`src/rtl/rab_wr_drop_responder.sv`:
```
// -----------------------------------------------------------------------------
// rab_wr_drop_responder
//
// Write-side companion to the RAB address-decision FSM. Each AW decision
// (accept or drop) is queued in AW order. The W bursts that follow are steered
// by the queue head:
//   - accepted bursts pass through to the master W port;
//   - dropped bursts are sunk locally.
// Every dropped burst produces a SLVERR-style write response. That response is
// arbitrated fairly against forwarded master B responses onto the slave B
// channel. Data and strobe buses are routed outside this block; only the
// control handshakes pass through here.
//
// Ports
//   s_axi_aclk / s_axi_aresetn   clock, asynchronous active-low reset
//   accept_i / drop_i / id_i     one-cycle decision pulse with its AW ID
//   ready_o                      room for another decision
//   s_axi_w*  / m_axi_w*         slave/master W handshake (valid, ready, last)
//   s_axi_b*  / m_axi_b*         slave/master B handshake, ID and response
// -----------------------------------------------------------------------------
module rab_wr_drop_responder #(
  parameter int unsigned ID_WIDTH = 4,
  parameter int unsigned DEPTH    = 4,
  parameter logic [1:0]  ERR_RESP = 2'b10
) (
  input  logic                s_axi_aclk,
  input  logic                s_axi_aresetn,
  // decision interface
  input  logic                accept_i,
  input  logic                drop_i,
  input  logic [ID_WIDTH-1:0] id_i,
  output logic                ready_o,
  // slave W
  input  logic                s_axi_wvalid,
  input  logic                s_axi_wlast,
  output logic                s_axi_wready,
  // master W
  output logic                m_axi_wvalid,
  input  logic                m_axi_wready,
  // slave B
  output logic                s_axi_bvalid,
  input  logic                s_axi_bready,
  output logic [ID_WIDTH-1:0] s_axi_bid,
  output logic [1:0]          s_axi_bresp,
  // master B
  input  logic                m_axi_bvalid,
  output logic                m_axi_bready,
  input  logic [ID_WIDTH-1:0] m_axi_bid,
  input  logic [1:0]          m_axi_bresp
);

  localparam int unsigned PW = $clog2(DEPTH);
  localparam int unsigned CW = $clog2(DEPTH + 1);

  typedef struct packed {
    logic                drop;
    logic [ID_WIDTH-1:0] id;
  } ord_entry_t;

  typedef enum logic [1:0] {
    GNT_NONE = 2'd0,
    GNT_FWD  = 2'd1,
    GNT_ERR  = 2'd2
  } grant_e;

  // ---------------------------------------------------------------------------
  // Order queue: {drop, id} per decided burst, in AW order
  // ---------------------------------------------------------------------------
  ord_entry_t          ord_mem [DEPTH];
  logic [PW-1:0]       ord_wr_q, ord_rd_q;
  logic [CW-1:0]       ord_cnt_q;
  ord_entry_t          ord_head;
  logic                ord_push, ord_pop;

  // ---------------------------------------------------------------------------
  // Error queue: ids of dropped bursts still waiting for their B response
  // ---------------------------------------------------------------------------
  logic [ID_WIDTH-1:0] err_mem [DEPTH];
  logic [PW-1:0]       err_wr_q, err_rd_q;
  logic [CW-1:0]       err_cnt_q;
  logic                err_push, err_pop;

  // B arbiter state
  grant_e              grant_q;
  logic                last_err_q;

  logic [CW:0]         total_cnt;

  assign ord_head = ord_mem[ord_rd_q];
  assign ord_push = accept_i | drop_i;
  assign ord_pop  = (ord_cnt_q != '0) & s_axi_wvalid & s_axi_wready & s_axi_wlast;
  // A dropped burst moves from the order queue to the error queue on its last
  // beat, so the combined occupancy is unchanged by that transfer.
  assign err_push = ord_pop & ord_head.drop;
  assign err_pop  = (grant_q == GNT_ERR) & s_axi_bready;

  // Both queues share one budget, so neither can overflow on its own.
  assign total_cnt = {1'b0, ord_cnt_q} + {1'b0, err_cnt_q};
  assign ready_o   = total_cnt < (CW + 1)'(DEPTH);

  // ---------------------------------------------------------------------------
  // Queue storage
  // ---------------------------------------------------------------------------
  // NOTE: storage arrays carry no reset; validity is tracked by the reset
  // pointers and counts, so stale contents are never observed.
  always_ff @(posedge s_axi_aclk) begin
    if (ord_push) ord_mem[ord_wr_q] <= '{drop: drop_i, id: id_i};
    if (err_push) err_mem[err_wr_q] <= ord_head.id;
  end

  // ---------------------------------------------------------------------------
  // Queue pointers and counts
  // ---------------------------------------------------------------------------
  // NOTE: all sequential state uses non-blocking assignments so every register
  // samples the pre-edge values of the others.
  always_ff @(posedge s_axi_aclk or negedge s_axi_aresetn) begin
    if (!s_axi_aresetn) begin
      ord_wr_q  <= '0;
      ord_rd_q  <= '0;
      ord_cnt_q <= '0;
      err_wr_q  <= '0;
      err_rd_q  <= '0;
      err_cnt_q <= '0;
    end else begin
      if (ord_push) ord_wr_q <= ord_wr_q + 1'b1;
      if (ord_pop)  ord_rd_q <= ord_rd_q + 1'b1;
      case ({ord_push, ord_pop})
        2'b10:   ord_cnt_q <= ord_cnt_q + 1'b1;
        2'b01:   ord_cnt_q <= ord_cnt_q - 1'b1;
        default: ord_cnt_q <= ord_cnt_q;
      endcase

      if (err_push) err_wr_q <= err_wr_q + 1'b1;
      if (err_pop)  err_rd_q <= err_rd_q + 1'b1;
      case ({err_push, err_pop})
        2'b10:   err_cnt_q <= err_cnt_q + 1'b1;
        2'b01:   err_cnt_q <= err_cnt_q - 1'b1;
        default: err_cnt_q <= err_cnt_q;
      endcase
    end
  end

  // ---------------------------------------------------------------------------
  // W steering, zero latency from the order-queue head
  // ---------------------------------------------------------------------------
  // NOTE: every combinational output gets a default first so no path can
  // leave it unassigned and infer a latch.
  always_comb begin
    s_axi_wready = 1'b0;
    m_axi_wvalid = 1'b0;
    if (ord_cnt_q != '0) begin
      if (ord_head.drop) begin
        s_axi_wready = 1'b1;
      end else begin
        m_axi_wvalid = s_axi_wvalid;
        s_axi_wready = m_axi_wready;
      end
    end
  end

  // ---------------------------------------------------------------------------
  // B arbiter
  // ---------------------------------------------------------------------------
  // A grant is taken in a NONE cycle and held until the slave handshake. The
  // presented response therefore stays stable until it is accepted. When both
  // sources are waiting, last_err_q gives the turn to the other source.
  always_ff @(posedge s_axi_aclk or negedge s_axi_aresetn) begin
    if (!s_axi_aresetn) begin
      grant_q    <= GNT_NONE;
      last_err_q <= 1'b0;
    end else begin
      case (grant_q)
        GNT_NONE: begin
          if ((err_cnt_q != '0) && (!m_axi_bvalid || !last_err_q)) begin
            grant_q <= GNT_ERR;
          end else if (m_axi_bvalid) begin
            grant_q <= GNT_FWD;
          end
        end
        GNT_FWD: begin
          if (m_axi_bvalid && s_axi_bready) begin
            grant_q    <= GNT_NONE;
            last_err_q <= 1'b0;
          end
        end
        GNT_ERR: begin
          if (s_axi_bready) begin
            grant_q    <= GNT_NONE;
            last_err_q <= 1'b1;
          end
        end
        default: grant_q <= GNT_NONE;
      endcase
    end
  end

  always_comb begin
    s_axi_bvalid = 1'b0;
    s_axi_bid    = '0;
    s_axi_bresp  = 2'b00;
    m_axi_bready = 1'b0;
    case (grant_q)
      GNT_FWD: begin
        s_axi_bvalid = m_axi_bvalid;
        s_axi_bid    = m_axi_bid;
        s_axi_bresp  = m_axi_bresp;
        m_axi_bready = s_axi_bready;
      end
      GNT_ERR: begin
        s_axi_bvalid = 1'b1;
        s_axi_bid    = err_mem[err_rd_q];
        s_axi_bresp  = ERR_RESP;
      end
      default: ;
    endcase
  end

  // ---------------------------------------------------------------------------
  // Illegal decision usage
  // ---------------------------------------------------------------------------
  a_one_hot_decision : assert property (
    @(posedge s_axi_aclk) disable iff (!s_axi_aresetn) !(accept_i && drop_i));

  a_push_when_ready : assert property (
    @(posedge s_axi_aclk) disable iff (!s_axi_aresetn) (accept_i || drop_i) |-> ready_o);

endmodule
```
`config.mk`:
```
export PLATFORM = ihp-sg13g2
export DESIGN_NAME = rab_wr_drop_responder
export DESIGN_NICKNAME = d
export VERILOG_FILES = /design/src/rtl/rab_wr_drop_responder.sv
export SDC_FILE = /design/constraint.sdc
export NUM_CORES = 1
export LEC_CHECK = 0
export CAP_MARGIN = 20
export CORE_ASPECT_RATIO = 2
export CORE_MARGIN = 20
export CORE_UTILIZATION = 58
export CTS_BUF_LIST = sg13g2_buf_4 sg13g2_buf_8
export DETAILED_ROUTE_END_ITERATION = 10
export DONT_BUFFER_PORTS = 1
export PLACE_DENSITY = 0.8
export SETUP_SLACK_MARGIN = 0.1
export SLEW_MARGIN = 30
export SYNTH_ARGS = -nofsm -noshare
export SYNTH_HDL_FRONTEND = slang
export SYNTH_SLANG_ARGS = --single-unit
```
`constraint.sdc`:
```
create_clock -name s_axi_aclk -period 3.3 [get_ports s_axi_aclk]
set_input_delay 0.165 -clock s_axi_aclk [delete_from_list [all_inputs] [get_ports s_axi_aclk]]
set_output_delay 0.165 -clock s_axi_aclk [all_outputs]
set_load 0.02 [all_outputs]
```
== Yosys cells after proc, flatten, opt, wreduce, memory -nomap -nowiden ==
Memory sizes are Yosys's and may differ from the RTL's.
Cells that the tools add are included.

* Memories kept: 2
* Memory bits (writable): 36
* Register bits after elaboration: 17
* Input bits: 19
* Output and inout bits: 11
* Word-level logic and storage cells: 70

{| class="wikitable"
|+ Memories
! name !! depth !! bits a word !! read ports !! clocked after Yosys merged registers in !! write ports !! line !! RTL
|-
| ord_mem || 4 || 5 || 1 || 0 || 1 || 69 || <nowiki>ord_entry_t ord_mem [DEPTH];</nowiki>
|-
| err_mem || 4 || 4 || 1 || 0 || 1 || 78 || <nowiki>logic [ID_WIDTH-1:0] err_mem [DEPTH];</nowiki>
|}

* Equal/unequal tests: 9
* Order comparisons: 1
* Mux-type cells: 22
* Reductions and logical operators: 13
* Add/subtract/negate cells: 9
* Bitwise logic cells: 6

{| class="wikitable"
|+ Operators with widths
! cell !! number
|-
| one-hot mux 3 bit (2 select lines) || 2
|-
| two-way mux 1 bit || 11
|-
| adder 2 x 1 -> 2 bit, second input constant || 4
|-
| two-way mux 2 bit || 4
|-
| one-hot mux 4 bit (2 select lines) || 1
|-
| adder 3 x 1 -> 3 bit, second input constant || 2
|-
| == test 2 x 1 -> 1 bit, second input constant || 3
|-
| == test 2 bit, second input constant || 3
|-
| one-hot mux 2 bit (3 select lines) || 1
|-
| AND reduction 3 bit || 2
|-
| nonzero test 2 bit || 3
|-
| nonzero test 3 bit || 2
|-
| subtractor 3 x 1 -> 3 bit, second input constant || 2
|-
| bitwise AND 1 bit || 5
|-
| adder 3 x 3 -> 4 bit || 1
|-
| less-than comparator 4 x 3 -> 1 bit, second input constant || 1
|-
| != test 2 bit, second input constant || 2
|-
| one-hot mux 1 bit (2 select lines) || 2
|-
| one-hot mux 2 bit (2 select lines) || 1
|-
| != test 3 bit, second input constant || 1
|-
| logical AND 1 bit || 2
|-
| zero test 1 bit || 2
|-
| zero test 2 bit || 1
|-
| logical OR 1 bit || 1
|-
| bitwise OR 1 bit || 1
|}

== Depth between registers and ports, before layout ==
Gate-level depths: netlist of the first run.
An unclocked memory read counts as a cell.

* Depth after elaboration: 8
* Depth in mapped cells: 8

== Worst setup path before layout of the first run ==
No wires, ideal clock.

* Path type: register to register
* Start point: reg ord_rd_q[0]
* End point: mem err_mem[1][0]
* Data required time: 3.182 ns
* Stages on the path, launching flop included: 9
* Path slack: 2.088 ns
* Library setup time: 0.118 ns
* Buffers on the path: 3
* Arrival time: 1.094 ns
* Cell sequence: dfrbpq_1 > buf_16 > mux4_1 > and4_1 > buf_8 > nand2_2 > or2_1 > buf_4 > mux2_1

* Longest elaborated chain between the ends: 8

{| class="wikitable"
|+ RTL lines
! what !! line !! RTL
|-
| start: declaration || 70 || <nowiki>logic [PW-1:0] ord_wr_q, ord_rd_q;</nowiki>
|-
| start signal: assignment || 126 || <nowiki>if (ord_pop) ord_rd_q <= ord_rd_q + 1'b1;</nowiki>
|-
| memory read (4 x 5 bit) (*) || -- ||
|-
| two-way mux 1 bit || 152 || <nowiki>if (ord_head.drop) begin</nowiki>
|-
| two-way mux 1 bit || 151 || <nowiki>if (ord_cnt_q != '0) begin</nowiki>
|-
| bitwise AND 1 bit (2 in a row) || 91 || <nowiki>assign ord_pop = (ord_cnt_q != '0) & s_axi_wvalid & s_axi_wready & s_axi_wlast;</nowiki>
|-
| bitwise AND 1 bit || 94 || <nowiki>assign err_push = ord_pop & ord_head.drop;</nowiki>
|-
| two-way mux 1 bit || 108 || <nowiki>if (err_push) err_mem[err_wr_q] <= ord_head.id;</nowiki>
|-
| two-way mux 1 bit (not written as such) || 108 ||
|-
| end: declaration || 78 ||
|}

Every way passes the cells marked *; elsewhere a longest branch is shown, timed or not.

== Final worst setup path of the first run ==
* Start point: reg ord_rd_q[0]
* End point: mem err_mem[3][1]

Same word-level chain as after synthesis.

==> results of run 1 <==
-- power groups by stage --
stage	Combinational [W]	Clock, W	Sequential (W)
floorplan	0.000659	0	0.00142
global placement	0.000651	0	0.00151
detailed placement	0.000666	0	0.00152
CTS	0.000671	0.000242	0.00150
global route	0.000722	0.000264	0.00153
finish	0.000663	0.000239	0.00150
-- state kept, by name, indices dropped and copies added, names as in the netlist --
signal / count
ord_mem: 20
err_mem: 16
err_cnt_q: 3
ord_cnt_q: 3
err_rd_q: 2
err_wr_q: 2
grant_q: 2
ord_rd_q: 2
ord_wr_q: 2
last_err_q: 1
-- cell families after synthesis --
kind of cell,share of synthesized area
DFF,0.556
and+or+nand+nor,0.0999
muxes,0.225
AOI/OAI and AO/OA,0.0388
buffers and inverters,0.0346
xor gates and xnor gates,0.0435
other,0.00156
-- synth_stat cells --
cell / count
and3_1: 1
nor2b_2: 1
nand2b_1: 4
inv_1: 9
and4_1: 1
a22oi_1: 5
a21oi_1: 5
nor4_2: 1
nand3_1: 2
tiehi: 1
nor4_1: 1
mux2_1: 39
a21o_1: 2
xor2_1: 2
nor2b_1: 3
nor2_1: 8
or4_1: 1
nand2_2: 2
nand2b_2: 1
a221oi_1: 2
or2_1: 1
o21ai_1: 3
buf_16: 1
and2_1: 6
mux4_1: 9
buf_8: 1
nand4_1: 1
nand2_1: 7
dfrbpq_1: 53
buf_1: 2
buf_4: 2
xnor2_1: 12
nor3_1: 7
or3_2: 1
-- worst max-delay path: cells and delay by family, from the launching register on --
kind	cells	cell delay [ns]
simple gates	2	0.54
flops	1	0.36
mux	2	0.43
-- worst paths after layout --
check	from	cells past startpoint	end
max	ord_rd_q[0]	4	err_mem[3][1]
min	s_axi_aresetn	0	grant_q[1]
max reg2reg	ord_rd_q[0]	4	err_mem[3][1]
min reg2reg	err_cnt_q[2]	1	err_cnt_q[2]
max in group asynchronous	s_axi_aresetn	0	err_rd_q[1]
min in group s_axi_aclk	m_axi_bvalid	1	grant_q[0]
-- per-layer routing --
metal	wire length, um	vias up	track usage
Metal1	-	803	-
Metal4	72	0	0
Metal3	2400	19	0.0709
Metal2	4030	657	0.171
Metal5	0	-	0
-- stage by stage --
step                area [um2]  power [W]  setup slack (ns)  hold slack [ns]  utilization
floorplan                 4920    0.00207              2.09            0.249            -
global placement          4810    0.00216              1.88            0.265        0.632
detailed placement        4810    0.00218              1.85            0.256        0.632
CTS                       4960    0.00242              1.84           0.0123        0.651
global route              4960    0.00252              1.77          0.00748        0.651
finish                    4960    0.00240              1.85           0.0179        0.651
-- final cells by class --
cell class / count / area share
Sequential cell: 53 / 0.524
Inverter: 9 / 0.00989
Tie cell: 36 / 0.0527
Clock buffer: 9 / 0.0264
Clock inverter: 3 / 0.00330
Multi-Input combinational cell: 128 / 0.384
==> impl_metrics.yaml, run 1 <==
power:
  switching_share: 0.243
  switching_power_w: 0.000583
  comb_power_share: 0.276
  irDropWorstVdd_uv: 2850
  power_density_mw_per_mm2: 484
  p_seq_frac: 0.624
  internal-power_w: 0.00182
  p_leak_nw: 193
  power_frac_clock: 0.099
placement:
  gp_congestion: 0.470
  dp_cells: 226
  hpwl_um: 5170
  io_buffers: 0
sta:
  slew_headroom: 0.789
  setup_tns_ns: 0
  tightestPinTransition_ns: 0.528
  drv_fanout: 0
  rsz0062_at_grt: "false"
  setup_viol: 0
  min_period_over_period: 0.439
  max_freq_mhz: 690
  hold_violations: 0
  slew_viol_final: 0
  fin_skew_ns: 0.00311
  finalCriticalPeriod_ns: 1.45
route:
  drc: 0
  routed_wl_um: 6510
  drtIter0Drc: 53
  via_count: 1479
  ant_nets: 0
  via_per_inst: 6.21
  dr.pass1.iters: 4
  wl_per_cell_um: 27.3
worst_setup_path:
  r2r_slack_ns: 1.85
  critPathMaxFanout: 8
  critPathRequiredTime_ns: 3.42
  startpoint_type: "flip-flop"
  crit_slowest_cell: "dfrbpq_1"
  crit_path_cell_trace: "mux4_1 -> and4_1 -> nand3_1 -> mux2_1"
  max_stage_delay_ns: 0.36
  worst-setup-path-type: "flip-flop to flip-flop"
  cp.arrival_ns: 1.57
  worstSetupEndpointType: "flip-flop"
floorplanning:
  initial_core_util: 0.614
  rows: 32
  num_io_pins: 30
  nWellTaps: 0
  fp.dieArea_mm2: 0.0173
  die_x_um: 103
  die_h_um: 167
  fp.coreArea_mm2: 0.00761
global_route:
  grt_max_degree: 18
  grt_use_total: 0.0572
  overflow: 0
  grt_pass1_vias: 1558
  grt_first_pass_wirelength_um: 10400
  antenna_found_initial: 0
clock_tree:
  clk_latency_ns: 0.24
  clkTransAtPathRegs_ns: 0.05
  cts_buffers: 9
  cts_tree: "done"
  cts_sinks: 53
  post-cts-setup-buffers: 0
  post_cts_resize_count: 0
  htreeDepth: 3
  clockRootBuffer: "buf_4"
  postCtsHoldBufs: 0
  cts_buffer_depth: 2
logic_synthesis:
  synth_top_area_share: 0.556
  yosys_warnings: 1
  synth_largest_area_cell: "dfrbpq_1"
  ys_types: 34
  syn_avg_cell_area_um2: 23.7
  synth.yosys.seq_area_share: 0.556
  syn_area_mm2: 0.00467
  netlist_top_cells_area: "dfrbpq_1, mux2_1, mux4_1"
  synth.ff_latch_count: 53
  syn_inst: 197
finish:
  diodes: 0
  drive_above_1_share: 0.0630
  mostFrequentLayoutCells: "dfrbpq_1, mux2_1, tiehi, inv_1, xnor2_1"
  stdcell_count: 238
  final_common_cell: "dfrbpq_1"
  nets: 256
  multi_input_area_mm2: 0.00190
  area_delta_synth_final_pct: 6.18
  nFillCells: 357
  seq_area_mm2: 0.00260
worst_hold_path:
  hold_path_class: "primary input to async pin"
job:
  maxCapViolCount: 0
outcome:
  outcome: "finished clean"
No activity file was read; power rests on OpenSTA's default activity.
==> run 2: changes to the inputs <==
clock period = 1.4 ns   (was 3.3 ns; I/O delays follow)
==> impl_metrics.yaml, run 2 (synthesis gave the netlist of run 1 again) <==
outcome:
  outcome: "finished clean"
worst_setup_path:
  cp.arrival_ns: 1.32
  critPathMaxFanout: 5
  critPathRequiredTime_ns: 1.52
  crit_path_cell_trace: "mux4_1 -> and4_1 -> buf_1 -> and2_1 -> a21oi_1 -> xnor2_1"
  crit_slowest_cell: "mux4_1"
  worst-setup-path-type: "flip-flop to flip-flop"
  startpoint_type: "flip-flop"
  max_stage_delay_ns: 0.22
  worstSetupEndpointType: "flip-flop"
  path_delay_family: "simple AND/OR/NAND/NOR gates"
  cp_num_buf_inv: 1
finish:
  largest_register: "ord_mem"
  design_area_mm2: 0.00517
  utilization: 0.679
  nFillCells: 359
  final_common_cell: "dfrbpq_1"
  multi_input_area_mm2: 0.00190
  seq_area_mm2: 0.00260
  largest_register_ff_count: 20
  drive_above_1_share: 0.0586
  nets: 274
  area_delta_synth_final_pct: 10.7
  mostFrequentLayoutCells: "dfrbpq_1, mux2_1, tiehi, inv_1, xnor2_1"
  top_regs: "ord_mem x20, err_mem x16"
  diodes: 0
sta:
  setup_tns_ns: 0
  setup_viol: 0
  tightestPinTransition_ns: 0.365
  min_period_over_period: 0.857
  max_freq_mhz: 833
  fin_skew_ns: 0.00257
  fin_ws_ns: 0.200
  hold_slack_ns: 0.0161
  slew_headroom: 0.855
  finalCriticalPeriod_ns: 1.20
  slew_viol_final: 0
  rsz0062_at_grt: "false"
  drv_fanout: 0
  hold_violations: 0
placement:
  gp_congestion: 0.478
  placed_area_mm2: 0.00486
  io_buffers: 0
  place_ws_ns: 0.206
  hpwl_um: 5120
route:
  drc: 0
  ant_nets: 0
  drtIter0Drc: 72
  via_count: 1525
  routed_wl_um: 6560
  wl_per_cell_um: 25.6
  dr.pass1.iters: 5
  via_per_inst: 5.96
floorplanning:
  rows: 32
  nWellTaps: 0
  initial_core_util: 0.614
  die_h_um: 167
  fp.coreArea_mm2: 0.00761
  fp.dieArea_mm2: 0.0173
  die_x_um: 103
  num_io_pins: 30
global_route:
  grt_pass1_vias: 1539
  grt_first_pass_wirelength_um: 10400
  grt_max_degree: 18
  overflow: 0
  antenna_found_initial: 0
  grt_use_total: 0.0563
clock_tree:
  clkTransAtPathRegs_ns: 0.05
  cts_sinks: 53
  postCtsHoldBufs: 8
  htreeDepth: 3
  cts_buffers: 9
  cts_tree: "done"
  clk_latency_ns: 0.23
  post-cts-setup-buffers: 0
  cts_buffer_depth: 2
  clockRootBuffer: "buf_4"
  post_cts_resize_count: 0
worst_hold_path:
  hold_path_class: "primary input to flip-flop"
power:
  p_leak_nw: 180
  irDropWorstVdd_uv: 7900
  power_density_mw_per_mm2: 1100
job:
  maxCapViolCount: 0
## run 2: cell types whose count changed in the layout (fill, tap and decap cells not counted)
cell,delta
buf_1,+9
dlygate4sd3_1,+9
## run 2: worst register-to-register path, stage delays in order (launching register included)
cell and delay [ns]:
dfrbpq_1 0.21, mux4_1 0.22, and4_1 0.21, buf_1 0.15
and2_1 0.12, a21oi_1 0.08, xnor2_1 0.10
## run 2: power by group
group	internal, W	switching [W]
Clock	0.000243	0.000304
Sequential	0.00308	0.000400
Combinational	0.000987	0.000658
Total	0.00431	0.00136
## run 2: final timing paths
check / slack [ns] / from / endpoint / cells after the start
setup / recovery: 0.20 / ord_rd_q[0] / err_cnt_q[1] / 6
hold / removal: 0.02 / m_axi_bvalid / grant_q[1] / 3
setup reg to reg: 0.20 / ord_rd_q[0] / err_cnt_q[1] / 6
hold reg to reg: 0.31 / last_err_q / last_err_q / 2
max in group asynchronous: 0.44 / s_axi_aresetn / ord_wr_q[1] / 3
min in group asynchronous: 0.35 / s_axi_aresetn / grant_q[1] / 1
## run 2: through the flow
stage	cells	total power, W
after floorplan	232	0.00489
after global placement	233	0.00511
after detailed placement	233	0.00516
after CTS	253	0.00573
after global routing	256	0.00598
final	256	0.00567
## run 2: layout make-up
type | count | share of cell area
inverter | 9 | 0.00948
sequential | 53 | 0.502
clock buffer | 9 | 0.0253
clock inverter | 3 | 0.00316
multi-input combinational | 128 | 0.368
tie | 36 | 0.0506
timing repair buffer | 18 | 0.0411
## run 2: routing by layer
metal / wire, um / vias up / GRT usage / part of all wire
Metal2: 4060 / 662 / 0.168 / 0.62
Metal3: 2380 / 26 / 0.0695 / 0.36
Metal5: 0 / - / 0 / 0
Metal1: - / 837 / - / -
Metal4: 114 / 0 / 0 / 0.017
==> run 3: changes to the inputs <==
clock period = 1.43 ns   (was 1.4 ns; I/O delays follow)
==> impl_metrics.yaml, run 3 (synthesis gave the netlist of run 1 again) <==
worst_setup_path:
  worst-setup-path-type: "flip-flop to flip-flop"
  r2r_slack_ns: 0.15
  worstSetupEndpointType: "flip-flop"
  cp.arrival_ns: 1.39
  r2r_end: "err_mem[0][3]"
  r2r_cells: 5
  r2r_start: "ord_rd_q[0]"
  critPathMaxFanout: 8
  startpoint_type: "flip-flop"
  critPathRequiredTime_ns: 1.54
floorplanning:
  fp.dieArea_mm2: 0.0173
  rows: 32
  fp.coreArea_mm2: 0.00761
  die_h_um: 167
  num_io_pins: 30
  nWellTaps: 0
  initial_core_util: 0.614
  die_x_um: 103
power:
  irDropWorstVdd_uv: 7180
  p_seq_frac: 0.608
  power_density_mw_per_mm2: 1080
  switching_share: 0.243
  p_leak_nw: 182
  fin_total_pwr_w: 0.00560
  internal-power_w: 0.00424
  switching_power_w: 0.00136
  power_frac_clock: 0.097
  comb_power_share: 0.295
sta:
  min_period_over_period: 0.892
  drv_fanout: 0
  setup_tns_ns: 0
  fin_skew_ns: 0.00433
  max_freq_mhz: 784
  hold_slack_ns: 0.0225
  rsz0062_at_grt: "false"
  setup_viol: 0
  tightestPinTransition_ns: 0.373
  slew_viol_final: 0
  finalCriticalPeriod_ns: 1.28
  slew_headroom: 0.851
  hold_violations: 0
clock_tree:
  cts_tree: "done"
  cts_sinks: 53
  clk_latency_ns: 0.23
  cts_buffer_depth: 2
  htreeDepth: 3
  clkTransAtPathRegs_ns: 0.05
  cts_buffers: 9
  clockRootBuffer: "buf_4"
finish:
  largest_register_ff_count: 20
  mostFrequentLayoutCells: "dfrbpq_1, mux2_1, tiehi, inv_1, xnor2_1"
  multi_input_area_mm2: 0.00190
  drive_above_1_share: 0.0623
  nFillCells: 352
  diodes: 0
  seq_area_mm2: 0.00260
  utilization: 0.681
  top_regs: "ord_mem x20, err_mem x16"
  final_common_cell: "dfrbpq_1"
  nets: 275
  largest_register: "ord_mem"
  area_delta_synth_final_pct: 11.0
route:
  routed_wl_um: 6730
  via_per_inst: 6.12
  ant_nets: 0
  wl_per_cell_um: 26.2
  dr.pass1.iters: 4
  drtIter0Drc: 87
  drc: 0
  via_count: 1573
worst_hold_path:
  hold-path-cell-count: 3
  hold_path_class: "primary input to flip-flop"
  min_from: "m_axi_bvalid"
  whs_endpoint: "grant_q[1]"
placement:
  gp_congestion: 0.473
  io_buffers: 0
  hpwl_um: 5040
global_route:
  overflow: 0
  grt_first_pass_wirelength_um: 10400
  grt_pass1_vias: 1548
  grt_max_degree: 18
  antenna_found_initial: 0
  grt_use_total: 0.0571
job:
  maxCapViolCount: 0
outcome:
  outcome: "finished clean"
-- run 3: changes by cell type in the layout (fill, tap and decap cells not counted) --
cell and change:
buf_4 +1
-- run 3: layer usage --
layer   wire length, um  track usage  vias up  part of all wire
Metal4               95            0        0             0.014
Metal2             4150        0.169      708              0.62
Metal5                0            0        -                 0
Metal1                -            -      844                 -
Metal3             2480       0.0720       21              0.37
-- run 3: area by class of cell --
class | instances | share of cell area
Timing Repair Buffer | 19 | 0.0438
Tie cell | 36 | 0.0504
Inverter | 9 | 0.00945
Clock buffer | 9 | 0.0252
Sequential cell | 53 | 0.501
Clock inverter | 3 | 0.00315
Multi-Input combinational cell | 128 | 0.367
-- run 3: metrics by stage --
stage	instances	cell area, um2	setup WS, ns
after floorplan	232	4920	0.218
after global placement	232	4850	0.200
after detailed placement	232	4850	0.164
after CTS	253	5150	0.148
after global routing	257	5180	0.112
final	257	5180	0.154
-- run 3: how the worst max path moves through the flow --
stage               cells after the start        start       endpoint  slack, ns
finish                                  5  ord_rd_q[0]  err_mem[0][3]       0.15
global route                            5  ord_rd_q[1]   ord_cnt_q[1]       0.11
CTS                                     5  ord_rd_q[0]  err_mem[0][3]       0.15
detailed placement                      5  ord_rd_q[0]  err_mem[2][1]       0.16
global placement                        5  ord_rd_q[0]  err_mem[2][2]       0.20
floorplan                               8  ord_rd_q[0]  err_mem[1][1]       0.22
-- run 3: worst max-delay path, stage by stage, from the launching register on --
cell	delay (ns)
dfrbpq_1	0.21
mux4_1	0.22
and4_1	0.28
nor2b_2	0.18
nand2b_2	0.11
mux2_1	0.16
-- run 3: power by group through the flow --
stage | registers (W) | clock network, W | logic (W)
after floorplan | 0.00327 | 0 | 0.00152
after global placement | 0.00342 | 0 | 0.00158
after detailed placement | 0.00344 | 0 | 0.00161
after CTS | 0.00341 | 0.000558 | 0.00166
after global routing | 0.00347 | 0.000611 | 0.00180
final | 0.00341 | 0.000542 | 0.00165
-- run 3: what timing repair did --
| action | in CTS | in global routing |
|---|---|---|
| gates resized for setup | 0 | 0 |
| setup endpoints to repair | 0 | 3 |
| setup buffers | 0 | 1 |
| hold buffers | 9 | 0 |
| hold endpoints to repair | 41 | 0 |
